`src/rtl/sync_fifo.sv`:
```
// Single-clock FIFO with registered occupancy count, registered status flags,
// sticky overflow/underflow, and a choice of registered or fall-through read data.
`timescale 1ns/1ps

module sync_fifo #(
  parameter int DATA_SIZE  = 8,
  parameter int ADDR_SIZE  = 4,
  parameter int AFULL_LVL  = 12,
  parameter int AEMPTY_LVL = 2,
  parameter int FWFT       = 0
) (
  input  logic                 clk,
  input  logic                 rst,
  input  logic [DATA_SIZE-1:0] wdata,
  input  logic                 winc,
  input  logic                 rinc,
  output logic [DATA_SIZE-1:0] rdata,
  output logic                 wfull,
  output logic                 walmost_full,
  output logic                 rempty,
  output logic                 ralmost_empty,
  output logic [ADDR_SIZE:0]   count,
  output logic                 overflow,
  output logic                 underflow
);

  localparam int DEPTH = 1 << ADDR_SIZE;

  typedef logic [ADDR_SIZE:0] ptr_t;

  localparam ptr_t FULL_CNT   = ptr_t'(DEPTH);
  localparam ptr_t AFULL_CNT  = ptr_t'(AFULL_LVL);
  localparam ptr_t AEMPTY_CNT = ptr_t'(AEMPTY_LVL);

  logic [DATA_SIZE-1:0] mem [DEPTH];
  ptr_t                 wptr;
  ptr_t                 rptr;
  ptr_t                 count_next;
  logic                 wr_ok;
  logic                 rd_ok;
  logic [ADDR_SIZE-1:0] waddr;
  logic [ADDR_SIZE-1:0] raddr;

  // Acceptance looks only at the registered flags, so a full FIFO refuses a
  // write even when a read frees a slot on the same edge (and vice versa).
  assign wr_ok = winc & ~wfull;
  assign rd_ok = rinc & ~rempty;
  assign waddr = wptr[ADDR_SIZE-1:0];
  assign raddr = rptr[ADDR_SIZE-1:0];

  always_comb begin
    // NOTE: default assignment first so every path drives count_next; no latch.
    count_next = count;
    case ({wr_ok, rd_ok})
      2'b10:   count_next = count + ptr_t'(1);
      2'b01:   count_next = count - ptr_t'(1);
      default: ;
    endcase
  end

  always_ff @(posedge clk) begin
    // NOTE: non-blocking assignments for all state so every register samples
    // pre-edge values regardless of statement order.
    if (rst) begin
      wptr          <= '0;
      rptr          <= '0;
      count         <= '0;
      wfull         <= 1'b0;
      walmost_full  <= 1'b0;
      rempty        <= 1'b1;
      ralmost_empty <= 1'b1;
      overflow      <= 1'b0;
      underflow     <= 1'b0;
    end else begin
      if (wr_ok) wptr <= wptr + ptr_t'(1);
      if (rd_ok) rptr <= rptr + ptr_t'(1);
      count         <= count_next;
      wfull         <= (count_next == FULL_CNT);
      walmost_full  <= (count_next >= AFULL_CNT);
      rempty        <= (count_next == '0);
      ralmost_empty <= (count_next <= AEMPTY_CNT);
      if (winc && wfull)  overflow  <= 1'b1;
      if (rinc && rempty) underflow <= 1'b1;
    end
  end

  // NOTE: storage array has no reset; stale words are unreachable once the
  // pointers are cleared, and leaving it unreset lets it map onto RAM.
  always_ff @(posedge clk) begin
    if (wr_ok && !rst) mem[waddr] <= wdata;
  end

  generate
    if (FWFT != 0) begin : g_fwft
      assign rdata = rempty ? '0 : mem[raddr];
    end else begin : g_registered
      always_ff @(posedge clk) begin
        if (rst)        rdata <= '0;
        else if (rd_ok) rdata <= mem[raddr];
      end
    end
  endgenerate

endmodule

```
`config.mk`:
```
export PLATFORM = ihp-sg13g2
export DESIGN_NAME = sync_fifo
export DESIGN_NICKNAME = d
export VERILOG_FILES = /design/src/rtl/sync_fifo.sv
export SDC_FILE = /design/constraint.sdc
export NUM_CORES = 1
export LEC_CHECK = 0
export ABC_CLOCK_PERIOD_IN_PS = 2400
export BUFFER_PORTS_ARGS = -buffer_cell sg13g2_buf_4
export CORE_MARGIN = 20
export CORE_UTILIZATION = 35
export CTS_BUF_LIST = sg13g2_buf_4 sg13g2_buf_8
export CTS_CLUSTER_SIZE = 6
export DETAILED_ROUTE_END_ITERATION = 6
export PLACE_DENSITY = 0.6
export RECOVER_POWER = 25
export SYNTH_ARGS = -nofsm -noshare
export SYNTH_HDL_FRONTEND = slang
export SYNTH_SLANG_ARGS = --single-unit
export TNS_END_PERCENT = 50
```
`constraint.sdc`:
```
create_clock -name clk -period 2.4 [get_ports clk]
set_input_delay 0.36 -clock clk [delete_from_list [all_inputs] [get_ports clk]]
set_output_delay 0.36 -clock clk [all_outputs]
set_load 0.02 [all_outputs]
```
# Word-level counts from Yosys, hierarchy flattened
# Memories as Yosys holds them, arrays and structs flattened. A register that Yosys moved wholly into a read port is not among the register bits.
# Cells that the tools add are included.
[classes] bitwise=4 n_lt_le_gt_ge=2 eq_ne=3 n_reduce_logical=5 mux=3 addsub=4
[op_table] cell="adder 5 x 1 -> 5 bit (second input constant)" n=3
[op_table] cell="one-hot mux 5 bit (2 select lines)" n=1
[op_table] cell="equality test 5 bit (second input constant)" n=1
[op_table] cell="greater-or-equal comparator 5 x 4 -> 1 bit (second input constant)" n=1
[op_table] cell="<= comparator 5 x 2 -> 1 bit (second input constant)" n=1
[op_table] cell="logical NOT 5 bit" n=1
[op_table] cell="subtractor 5 x 1 -> 5 bit (second input constant)" n=1
[op_table] cell="logical AND 1 bit" n=3
[op_table] cell="bitwise AND 1 bit" n=2
[op_table] cell="equality test 2 x 1 -> 1 bit (second input constant)" n=1
[op_table] cell="equality test 2 bit (second input constant)" n=1
[op_table] cell="two-way mux 1 bit" n=2
[op_table] cell="NOT 1 bit" n=2
[op_table] cell="logical NOT 1 bit" n=1
[word_totals] input_bits=12 memories=1 word_cells=31 output_inout_bits=19 regBits=21 mem_bits_rw=128
[mem_list] name="mem" words=16 word_bits=8 rd=1 rd_clocked_by_memory_dff=1 wr=1 line_no="35" text="logic [DATA_SIZE-1:0] mem [DEPTH];"

# Depth between registers and ports, before layout
# Gate-level depths: netlist (run 1).
[depth] ltp_word=5 ltp_mapped=8 ltp_nobuf=5

# Worst setup path after synthesis (run 1)
# OpenSTA, ideal clock, no wires.
[synth_path] path_type="input to register" startpoint="in winc" endpoint="mem mem[15][0]" arrival_time_ps=1121 n_path_buf=2 setup_time_ps=123 required_ps=2277 slack_ps=1156 stages=7 cell_sequence="nand2b_2 buf_8 nor2_2 nand3_1 nor2_1 buf_8 mux2_2"
[synth_between] elab_chain_cells=4
[synth_lines] item="from (decl)" line_no="15" text="input logic winc,"
[synth_lines] item="bitwise AND 1 bit" line_no="46" text="assign wr_ok = winc & ~wfull;"
[synth_lines] item="logical AND 1 bit" line_no="90" text="if (wr_ok && !rst) mem[waddr] <= wdata;"
[synth_lines] item="two-way mux 1 bit" line_no="90"
[synth_lines] item="two-way mux 1 bit (not written as such)" line_no="90"
[synth_lines] item="to (decl)" line_no="35"
# Every way passes these cells.

# Final worst setup path (run 1)
[layout_path] startpoint="reg wfull" endpoint="mem mem[8][1]"
[layout_between] elab_chain_cells=5
[layout_lines] item="from (decl)" line_no="18" text="output logic wfull,"
[layout_lines] item="from (signal assigned)" line_no="78" text="wfull <= (count_next == FULL_CNT);"
[layout_lines] item="NOT 1 bit" line_no="46"
[layout_lines] item="bitwise AND 1 bit" line_no="46"
[layout_lines] item="logical AND 1 bit" line_no="90"
[layout_lines] item="two-way mux 1 bit" line_no="90"
[layout_lines] item="two-way mux 1 bit (not written as such)" line_no="90"
# Every way passes these cells.

==> summary.md, run 1 <==
| Metric | Value |
|---|---|
| Distinct cell type count after synthesis | 33 |
| Largest net degree at the start of global routing | 17 |
| Slew @ Worst Pin | 0.533 ns |
| Final Hold Fails | 0 |
| Hold EP | overflow$_SDFFE_PP0P_ |
| Die width | 236 um |
| Clock Latency Late Sink | 0.31 ns |
| Hold WC Path Type | primary input to flop |
| Post-route ant nets | 0 |
| Top Ports | 31 |
| Gr usage total | 0.0565 |
| Overflow left after global routing | 0 |
| Logic pwr share | 0.106 |
| CTS Sinks | 155 |
| R2r startpoint | wfull$_SDFF_PP0_ |
| Req. time, crit path | 2.58 ns |
| Fmax | 580 MHz |
| Crit path DAT | 1.91 ns |
| Post-synth top area share | 0.562 |
| PortBufs | 30 |
| Final WL | 23200 um |
| Max-fanout violation count | 1 |
| Setup TNS | 0 ns |
| Total core area | 0.0378 sq mm |
| Pre-antenna DRT Iters | 4 |
| Routability cong. | 0.466 |
| Sequential share of power | 0.570 |
| Max FO, Critical Path | 8 |
| Synthesized area | 0.0135 sq mm |
| CTS tree | built |
| Status | finished with violations |
| Syn. warnings | 1 |
| Final setup skew | 0.00760 ns |
| Die area | 0.0559 sq mm |
| Pwr Density | 448 mW/mm^2 |
| Most frequent cells in the layout | dfrbpq_1 (155), tiehi (155), mux2_1 (137), buf_1 (68), buf_8 (49) |
| Synth area leader | dfrbpq_1 |
| Violated checks | max-fanout violations |
| Worst hold start | winc |
| # Post-CTS Setup Buffers | 0 |
| Max_slew headroom | 0.788 |
| DR iter-0 viols | 201 |
| Bufs on Longest Clock Path | 3 |
| # Taps | 0 |
| Worst path cell trace | nand2b_1 -> nor4_1 -> nand2_1 -> mux2_1 |
| Sequential-to-total area share from yosys stat | 0.562 |
| Top delay family on crit path | simple AND/OR/NAND/NOR gates |
| Final worst path period need | 1.72 ns |
| Area grow syn2layout | 17.1% |
| Number of global-route vias before repair | 4977 |
| Critical Path End Type | flop |
| Worst Path Buf+Inv | 0 |
| Clk pwr share | 0.324 |
| Share of post-route cells with drive strength above 1 | 0.0894 |
| Total chip power | 7.08 mW |
| Nets | 826 |
| Slowest cell on the critical path | nand2_1 |
| CTS Hold Bufs | 0 |
| Clock Root Buffer | buf_8 |
| Kind of critical path | flop to flop |
| H-tree Lvls | 5 |
| Reg-to-reg setup timing slack | 0.68 ns |
| Vias per inst | 5.64 |
| First-pass GRT wire length | 34800 um |
| Worst Hold Path Cells | 3 |
| Final slew viol count | 0 |
| R2R Path End | mem[8][1]$_DFFE_PP_ |
| Synthesized area per cell | 22.8 sq um |
| Switch share | 0.182 |
| Max-Cap Viols | 0 |
| Vias after detailed routing | 4609 |
| Post-synthesis register bit count | 155 |
| Wire per inst | 28.4 um |
| Initial antenna violation count | 0 |
| Post-CTS resize count | 0 |
| Final Cycle Share | 0.718 |
| Internal power | 5.79 mW |
| Cells after Synth | 592 |
| Setup violators final | 0 |
| DRC Markers | 0 |
| Startpoint types | flop |
| Leak Pwr | 1460 nW |
| N_diodes | 0 |
| R2r worst-path depth | 4 |
| Rows | 51 |
| Initial cell density of the core | 0.358 |
| Clock slew at reported path FFs | 0.02 ns |
| TritonCTS Buffers | 49 |
| Detailed-placement wirelength estimate | 16900 um |
| Top post-synthesis cells by area | dfrbpq_1 (56%), mux2_1 (18%), mux4_1 (4.5%) |
| Unrepaired setup endpoints after global routing | no |
| Chip Height | 236 um |
| FILL cells | 2243 |
| Worst vdd ir | 8.85 mV |
| Crit path largest cell delay | 0.57 ns |
| Sw Pwr | 1.29 mW |
-- synth_stat cells --
| library cell | number |
|---|---|
| buf_8 | 6 |
| nor4_1 | 3 |
| and2_1 | 3 |
| and3_1 | 1 |
| nand3_1 | 15 |
| dfrbpq_1 | 155 |
| nor3_1 | 7 |
| o21ai_1 | 28 |
| or4_1 | 2 |
| nand2b_2 | 1 |
| or2_1 | 7 |
| tiehi | 1 |
| xor2_1 | 5 |
| xnor2_1 | 8 |
| nand2_1 | 16 |
| nand4_1 | 7 |
| nor3_2 | 2 |
| nand2b_1 | 23 |
| mux4_1 | 16 |
| a221oi_1 | 2 |
| mux2_1 | 137 |
| a21oi_1 | 13 |
| mux2_2 | 8 |
| buf_2 | 21 |
| inv_1 | 5 |
| nor2_2 | 1 |
| nor2_1 | 25 |
| nor2b_2 | 2 |
| nor2b_1 | 18 |
| nor4_2 | 2 |
| a22oi_1 | 17 |
| buf_4 | 4 |
| buf_1 | 31 |
-- worst reg2reg max path, stage delays in order (launching register included) --
cell,delay (ns)
dfrbpq_1,0.19
nand2b_1,0.26
nor4_1,0.35
nand2_1,0.57
mux2_1,0.24
-- cell type report --
| class | count | area [sq um] | share of cell area |
|---|---|---|---|
| Sequential cell | 155 | 7590 | 0.480 |
| Inverter | 5 | 27.2 | 0.00172 |
| Multi-Input combinational cell | 369 | 5240 | 0.331 |
| Timing Repair Buffer | 79 | 648 | 0.0409 |
| Clock buffer | 49 | 1160 | 0.0731 |
| Clock inverter | 5 | 27.2 | 0.00172 |
| Tie cell | 155 | 1120 | 0.0711 |
-- power groups by stage --
stage | logic [mW] | registers [mW] | clock network [mW]
final | 0.752 | 4.03 | 2.30
after global routing | 0.827 | 4.06 | 2.45
after global placement | 0.786 | 4.07 | 0
after CTS | 0.794 | 4.04 | 2.33
after floorplan | 0.583 | 4.04 | 0
after detailed placement | 0.791 | 4.07 | 0
-- metal layers --
metal | track usage | routed length (um)
Metal2 | 0.129 | 11700
Metal3 | 0.0994 | 11200
Metal4 | 0 | 345
Metal5 | 0 | 0
-- sequential cells by signal, summed over array words and instances, names as in the netlist --
signal / cells
underflow: 1
wptr: 4
walmost_full: 1
count: 5
overflow: 1
rempty: 1
mem: 128
wfull: 1
rdata: 8
ralmost_empty: 1
rptr: 4
-- worst max-delay path by stage --
stage | endpoint | start | slack (ns) | cells past startpoint
2_1_floorplan | mem[15][0]$_DFFE_PP_ | winc | 1.16 | 7
3_3_place_gp | mem[15][1]$_DFFE_PP_ | winc | 0.68 | 7
3_5_place_dp | mem[14][0]$_DFFE_PP_ | winc | 0.67 | 6
4_1_cts | mem[15][6]$_DFFE_PP_ | wfull$_SDFF_PP0_ | 0.85 | 6
5_1_grt | mem[8][4]$_DFFE_PP_ | wfull$_SDFF_PP0_ | 0.57 | 4
6_report | mem[8][1]$_DFFE_PP_ | wfull$_SDFF_PP0_ | 0.68 | 4
-- kinds of logic after synthesis --
logic type,Yosys count,synth area share
muxes,161,0.241
DFF,155,0.562
and+or+nand+nor,135,0.0916
buffers and inverters,67,0.0475
AOI/OAI and AO/OA,60,0.0433
xor gates and xnor gates,13,0.0140
other,1,0.000537
-- stage by stage --
| stage | util | std cells | worst slack (ns) | hold WS, ns | cell area (sq um) |
|---|---|---|---|---|---|
| floorplan | - | 746 | 1.16 | 0.297 | 14600 |
| global placement | 0.392 | 763 | 0.680 | 0.279 | 14800 |
| detailed placement | 0.392 | 763 | 0.675 | 0.281 | 14800 |
| CTS | 0.423 | 817 | 0.850 | 0.229 | 16000 |
| global route | 0.419 | 817 | 0.571 | 0.222 | 15800 |
| finish | 0.419 | 817 | 0.677 | 0.248 | 15800 |
No activity file was read; power rests on OpenSTA's default activity.
==> inputs of run 2 (changes only) <==
--- a/config.mk
+++ b/config.mk
@@ -5,7 +5,7 @@
 export SDC_FILE = /design/constraint.sdc
 export NUM_CORES = 1
 export LEC_CHECK = 0
-export ABC_CLOCK_PERIOD_IN_PS = 2400
+export ABC_CLOCK_PERIOD_IN_PS = 1700
 export BUFFER_PORTS_ARGS = -buffer_cell sg13g2_buf_4
 export CORE_MARGIN = 20
 export CORE_UTILIZATION = 35
==> constraint.sdc (replaced) <==
create_clock -name clk -period 1.7 [get_ports clk]
set_input_delay 0.255 -clock clk [delete_from_list [all_inputs] [get_ports clk]]
set_output_delay 0.255 -clock clk [all_outputs]
set_load 0.02 [all_outputs]
==> run 2 against run 1 <==
Compared with the run above:
- the run still ends with max-fanout violations unresolved
- critical path depth rose by 1
- critical path type unchanged
- setup slack worse by 0.44 ns
- combinational power rose by 42%
- clock skew up 0.0052 ns
- wire length fell by 1.0%
- clock power grew 40%
- sequential cell count did not move
- die area unchanged
- via count increased by 1.2%
==> summary.md, run 2 (synthesis gave the netlist of run 1 again) <==
| Metric | Value |
|---|---|
| Footprint of the multi-input gates | 0.00525 sq mm |
| Crit path DAT | 1.65 ns |
| Setup violators final | 0 |
| Max-Cap Viols | 0 |
| Worst hold start | rinc |
| Biggest register | mem |
| Final setup skew | 0.0128 ns |
| # Taps | 0 |
| Die width | 236 um |
| Worst vdd ir | 5.63 mV |
| Routability cong. | 0.466 |
| Total chip power | 10.0 mW |
| Crit path largest cell delay | 0.32 ns |
| FILL cells | 2249 |
| Violated checks | max-fanout violations |
| PortBufs | 30 |
| Max FO, Critical Path | 8 |
| Slew @ Worst Pin | 0.443 ns |
| Dpl ws | 0.217 ns |
| Area grow syn2layout | 18.7% |
| Pre-antenna DRT Iters | 4 |
| Reg-to-reg setup timing slack | 0.24 ns |
| Fmax | 684 MHz |
| DRC Markers | 0 |
| TritonCTS Buffers | 49 |
| Rows | 51 |
| Critical Path End Type | flop |
| Max-fanout violation count | 1 |
| Chip Height | 236 um |
| CTS Sinks | 155 |
| Placed cells | 781 |
| Most frequent cells in the layout | dfrbpq_1 (155), tiehi (155), mux2_1 (137), buf_1 (79), buf_8 (50) |
| CTS Hold Bufs | 0 |
| N_diodes | 0 |
| Final worst-path setup slack | 0.238 ns |
| Pwr Density | 624 mW/mm^2 |
| Number of global-route vias before repair | 5118 |
| Largest register FFs | 128 |
| Leak Pwr | 1440 nW |
| Switch share | 0.181 |
| Non-Filler Instances | 835 |
| Kind of critical path | flop to flop |
| CTS tree | built |
| Detailed-placement wirelength estimate | 17400 um |
| Final WL | 23000 um |
| Vias after detailed routing | 4665 |
| Worst Path Buf+Inv | 0 |
| Vias per inst | 5.59 |
| Startpoint types | flop |
| Hold WC Path Type | primary input to flop |
| Share of post-route cells with drive strength above 1 | 0.0970 |
| Hold EP | underflow$_SDFFE_PP0P_ |
| First-pass GRT wire length | 35600 um |
| Post-route ant nets | 0 |
| R2r startpoint | wfull$_SDFF_PP0_ |
| Largest net degree at the start of global routing | 17 |
| Worst path cell trace | nand2b_1 -> nor2_2 -> nand3_1 -> nor2b_2 -> mux2_1 |
| Clock Latency Late Sink | 0.31 ns |
| Bufs on Longest Clock Path | 3 |
| Final Hold Fails | 0 |
| Gr usage total | 0.0571 |
| # Post-CTS Setup Buffers | 0 |
| Nets | 844 |
| Initial antenna violation count | 0 |
| Final core occ | 0.425 |
| Slowest cell on the critical path | nor2b_2 |
| Top Registers | mem (128), rdata (8), count (5) |
| Die area | 0.0559 sq mm |
| Post-CTS resize count | 0 |
| Final worst path period need | 1.46 ns |
| Req. time, crit path | 1.89 ns |
| Final Cycle Share | 0.860 |
| R2R Path End | mem[13][7]$_DFFE_PP_ |
| Setup TNS | 0 ns |
| Worst Hold Path Cells | 3 |
| Top Ports | 31 |
| Clock slew at reported path FFs | 0.03 ns |
| Initial cell density of the core | 0.358 |
| Max_slew headroom | 0.823 |
| Register area | 0.00759 sq mm |
| Clk pwr share | 0.323 |
| Status | finished with violations |
| Overflow left after global routing | 0 |
| H-tree Lvls | 5 |
| Sequential share of power | 0.569 |
| R2r worst-path depth | 5 |
| Final slew viol count | 0 |
| Logic pwr share | 0.107 |
| Total core area | 0.0378 sq mm |
| Sw Pwr | 1.81 mW |
| Internal power | 8.19 mW |
| Top delay family on crit path | simple AND/OR/NAND/NOR gates |
| Clock Root Buffer | buf_8 |
| Unrepaired setup endpoints after global routing | no |
| Wire per inst | 27.6 um |
| DR iter-0 viols | 170 |
run 2: cell types whose count changed in the layout (fill, tap and decap cells not counted):
cell	change
nor4_2	+1
buf_2	+4
buf_4	+1
nor4_1	-1
buf_8	+1
buf_16	+1
buf_1	+11
run 2: worst max path at each step:
stage                           startpoint  cells past startpoint                   end
after floorplan           wfull$_SDFF_PP0_                      7  mem[15][0]$_DFFE_PP_
after global placement                winc                      6  mem[13][0]$_DFFE_PP_
after detailed placement              winc                      6  mem[13][6]$_DFFE_PP_
after CTS                 wfull$_SDFF_PP0_                      5  mem[13][6]$_DFFE_PP_
after global routing      wfull$_SDFF_PP0_                      5  mem[13][7]$_DFFE_PP_
final                     wfull$_SDFF_PP0_                      5  mem[13][7]$_DFFE_PP_
run 2: worst reg2reg max path, stage by stage, from the launching register on:
cell	delay, ns
dfrbpq_1	0.19
nand2b_1	0.25
nor2_2	0.10
nand3_1	0.27
nor2b_2	0.32
mux2_1	0.22
run 2: per-stage QoR:
stage,hold WS (ns),cell area [sq um]
final,0.135,16000
after global routing,0.0823,16000
after CTS,0.123,16200
after detailed placement,0.286,15000
after global placement,0.283,15000
after floorplan,0.297,14600
run 2: power by group through the flow:
stage / clock [mW] / sequential [mW] / combinational (mW)
floorplan: 0 / 5.71 / 0.823
global placement: 0 / 5.75 / 1.12
finish: 3.23 / 5.69 / 1.07
detailed placement: 0 / 5.75 / 1.12
CTS: 3.27 / 5.71 / 1.13
global route: 3.46 / 5.74 / 1.18
run 2: layout make-up:
cell class / instances / area share
sequential: 155 / 0.474
multi-input combinational: 369 / 0.328
clock buffer: 49 / 0.0721
tie: 155 / 0.0702
timing repair buffer: 97 / 0.0529
clock inverter: 5 / 0.00170
inverter: 5 / 0.00170
run 2: routing by layer:
| metal | global-route usage | wire length, um |
|---|---|---|
| Metal3 | 0.102 | 11300 |
| Metal5 | 0 | 0 |
| Metal4 | 0 | 155 |
| Metal2 | 0.129 | 11600 |
==> inputs of run 3 (changes only) <==
--- a/config.mk
+++ b/config.mk
@@ -5,14 +5,13 @@
 export SDC_FILE = /design/constraint.sdc
 export NUM_CORES = 1
 export LEC_CHECK = 0
-export ABC_CLOCK_PERIOD_IN_PS = 1700
 export BUFFER_PORTS_ARGS = -buffer_cell sg13g2_buf_4
 export CORE_MARGIN = 20
 export CORE_UTILIZATION = 35
 export CTS_BUF_LIST = sg13g2_buf_4 sg13g2_buf_8
 export CTS_CLUSTER_SIZE = 6
 export DETAILED_ROUTE_END_ITERATION = 6
-export PLACE_DENSITY = 0.6
+export PLACE_DENSITY = 0.53
 export RECOVER_POWER = 25
 export SYNTH_ARGS = -nofsm -noshare
 export SYNTH_HDL_FRONTEND = slang
==> run 3 against run 2 <==
Compared with the run above:
- the flow still finishes with violations (max-fanout violations)
- sequential cell count is the same
- highest routed layer unchanged
- clock skew shrank 0.0062 ns
- global-route usage grew 0.32 points
- first-iteration DRC count grew 16%
- die area is the same
- sequential power is essentially flat
- setup slack lost 0.029 ns
==> summary.md, run 3 (synthesis gave the netlist of run 1 again) <==
| Metric | Value |
|---|---|
| DR iter-0 viols | 198 |
| Most frequent cells in the layout | dfrbpq_1 (155), tiehi (155), mux2_1 (137), buf_1 (84), buf_8 (49) |
| Fmax | 670 MHz |
| Slew @ Worst Pin | 0.376 ns |
| Area grow syn2layout | 18.7% |
| Setup TNS | 0 ns |
| Initial cell density of the core | 0.358 |
| Final slew viol count | 0 |
| Die area | 0.0559 sq mm |
| Max FO, Critical Path | 8 |
| Final core occ | 0.425 |
| Vias after detailed routing | 4781 |
| Clock Latency Late Sink | 0.30 ns |
| Final setup skew | 0.00664 ns |
| Overflow left after global routing | 0 |
| R2r worst-path depth | 6 |
| Vias per inst | 5.68 |
| Setup violators final | 0 |
| Violated checks | max-fanout violations |
| Top Registers | mem (128), rdata (8), count (5) |
| Kind of critical path | flop to flop |
| Post-layout instance area | 0.0160 sq mm |
| H-tree Lvls | 5 |
| Hold WC Path Type | primary input to flop |
| CTS tree | built |
| Dpl cell area | 0.0150 sq mm |
| Top delay family on crit path | simple AND/OR/NAND/NOR gates |
| Die width | 236 um |
| Chip Height | 236 um |
| CTS Hold Bufs | 0 |
| Top Ports | 31 |
| Max_slew headroom | 0.850 |
| Max-fanout violation count | 1 |
| Final Cycle Share | 0.877 |
| Total core area | 0.0378 sq mm |
| Rows | 51 |
| Startpoint types | flop |
| Final Hold Fails | 0 |
| CTS Sinks | 155 |
| # Post-CTS Setup Buffers | 0 |
| Crit path largest cell delay | 0.25 ns |
| Pwr Density | 626 mW/mm^2 |
| First-pass GRT wire length | 37600 um |
| Clock Root Buffer | buf_8 |
| Slowest cell on the critical path | nand2b_1 |
| Leak Pwr | 1440 nW |
| Max-Cap Viols | 0 |
| Final worst path period need | 1.49 ns |
| Largest net degree at the start of global routing | 17 |
| Post-route ant nets | 0 |
| Worst Hold Path Cells | 3 |
| Number of global-route vias before repair | 5173 |
| Worst vdd ir | 7.25 mV |
| Reg-to-reg setup timing slack | 0.21 ns |
| PortBufs | 30 |
| Biggest register | mem |
| Worst path depth | 6 |
| Largest register FFs | 128 |
| Bufs on Longest Clock Path | 3 |
| Final WL | 24600 um |
| Initial antenna violation count | 0 |
| Wire per inst | 29.2 um |
| TritonCTS Buffers | 49 |
| Unrepaired setup endpoints after global routing | no |
| Detailed-placement wirelength estimate | 18400 um |
| Req. time, crit path | 1.88 ns |
| DRC Markers | 0 |
| Pre-antenna DRT Iters | 4 |
| Worst path cell trace | nand2b_1 -> nor2_2 -> nand3_1 -> nor2_1 -> buf_2 -> mux2_2 |
| Crit path DAT | 1.67 ns |
| Routability cong. | 0.462 |
| Worst Path Buf+Inv | 1 |
| Critical Path End Type | flop |
| Status | finished with violations |
| Clock slew at reported path FFs | 0.03 ns |
| N_diodes | 0 |
| Post-CTS resize count | 0 |
| Share of post-route cells with drive strength above 1 | 0.0998 |
| Gr usage total | 0.0603 |
| # Taps | 0 |
| Nets | 851 |
run 3: cell count changes in the layout (fill, tap and decap cells not counted):
cell	previous run	this run
buf_1	79	84
buf_16	1	0
buf_2	5	10
buf_4	11	10
buf_8	50	49
nor3_1	8	7
nor3_2	1	2
run 3: worst paths after layout:
kind | from | end
worst max register to register | wfull$_SDFF_PP0_ | mem[15][2]$_DFFE_PP_
worst min register to register | underflow$_SDFFE_PP0P_ | underflow$_SDFFE_PP0P_
worst max-delay path | wfull$_SDFF_PP0_ | mem[15][2]$_DFFE_PP_
worst min-delay path | winc | overflow$_SDFFE_PP0P_
run 3: worst reg2reg max path, stage by stage (launching register included):
cell	delay (ns)
dfrbpq_1	0.19
nand2b_1	0.25
nor2_2	0.10
nand3_1	0.24
nor2_1	0.18
buf_2	0.20
mux2_2	0.21
run 3: routing by layer:
layer	track usage	wire length [um]	vias to the layer above
Metal1	-	-	2576
Metal2	0.147	13300	2145
Metal3	0.0990	11100	60
Metal4	0	268	0
Metal5	0	0	-
run 3: where the power goes:
| group | total (mW) | switching, mW | internal, mW |
|---|---|---|---|
| clock network | 3.24 | 1.12 | 2.12 |
| registers | 5.69 | 0.173 | 5.52 |
| logic | 1.11 | 0.559 | 0.547 |
run 3: cell type report:
| class | count | area, sq um |
|---|---|---|
| Fill cell | 2240 | 21700 |
| Sequential cell | 155 | 7590 |
| Multi-Input combinational cell | 369 | 5260 |
| Clock buffer | 49 | 1160 |
| Tie cell | 155 | 1120 |
| Timing Repair Buffer | 104 | 846 |
| Clock inverter | 5 | 27.2 |
| Inverter | 5 | 27.2 |
run 3: through the flow:
step / std cells / hold slack [ns] / setup slack [ns] / power, mW
after CTS: 842 / 0.123 / 0.275 / 10.2
after global placement: 788 / 0.272 / 0.241 / 6.88
after detailed placement: 788 / 0.281 / 0.218 / 6.90
after global routing: 842 / 0.128 / 0.0989 / 10.4
after floorplan: 746 / 0.297 / 0.506 / 6.53
final: 842 / 0.142 / 0.208 / 10.0
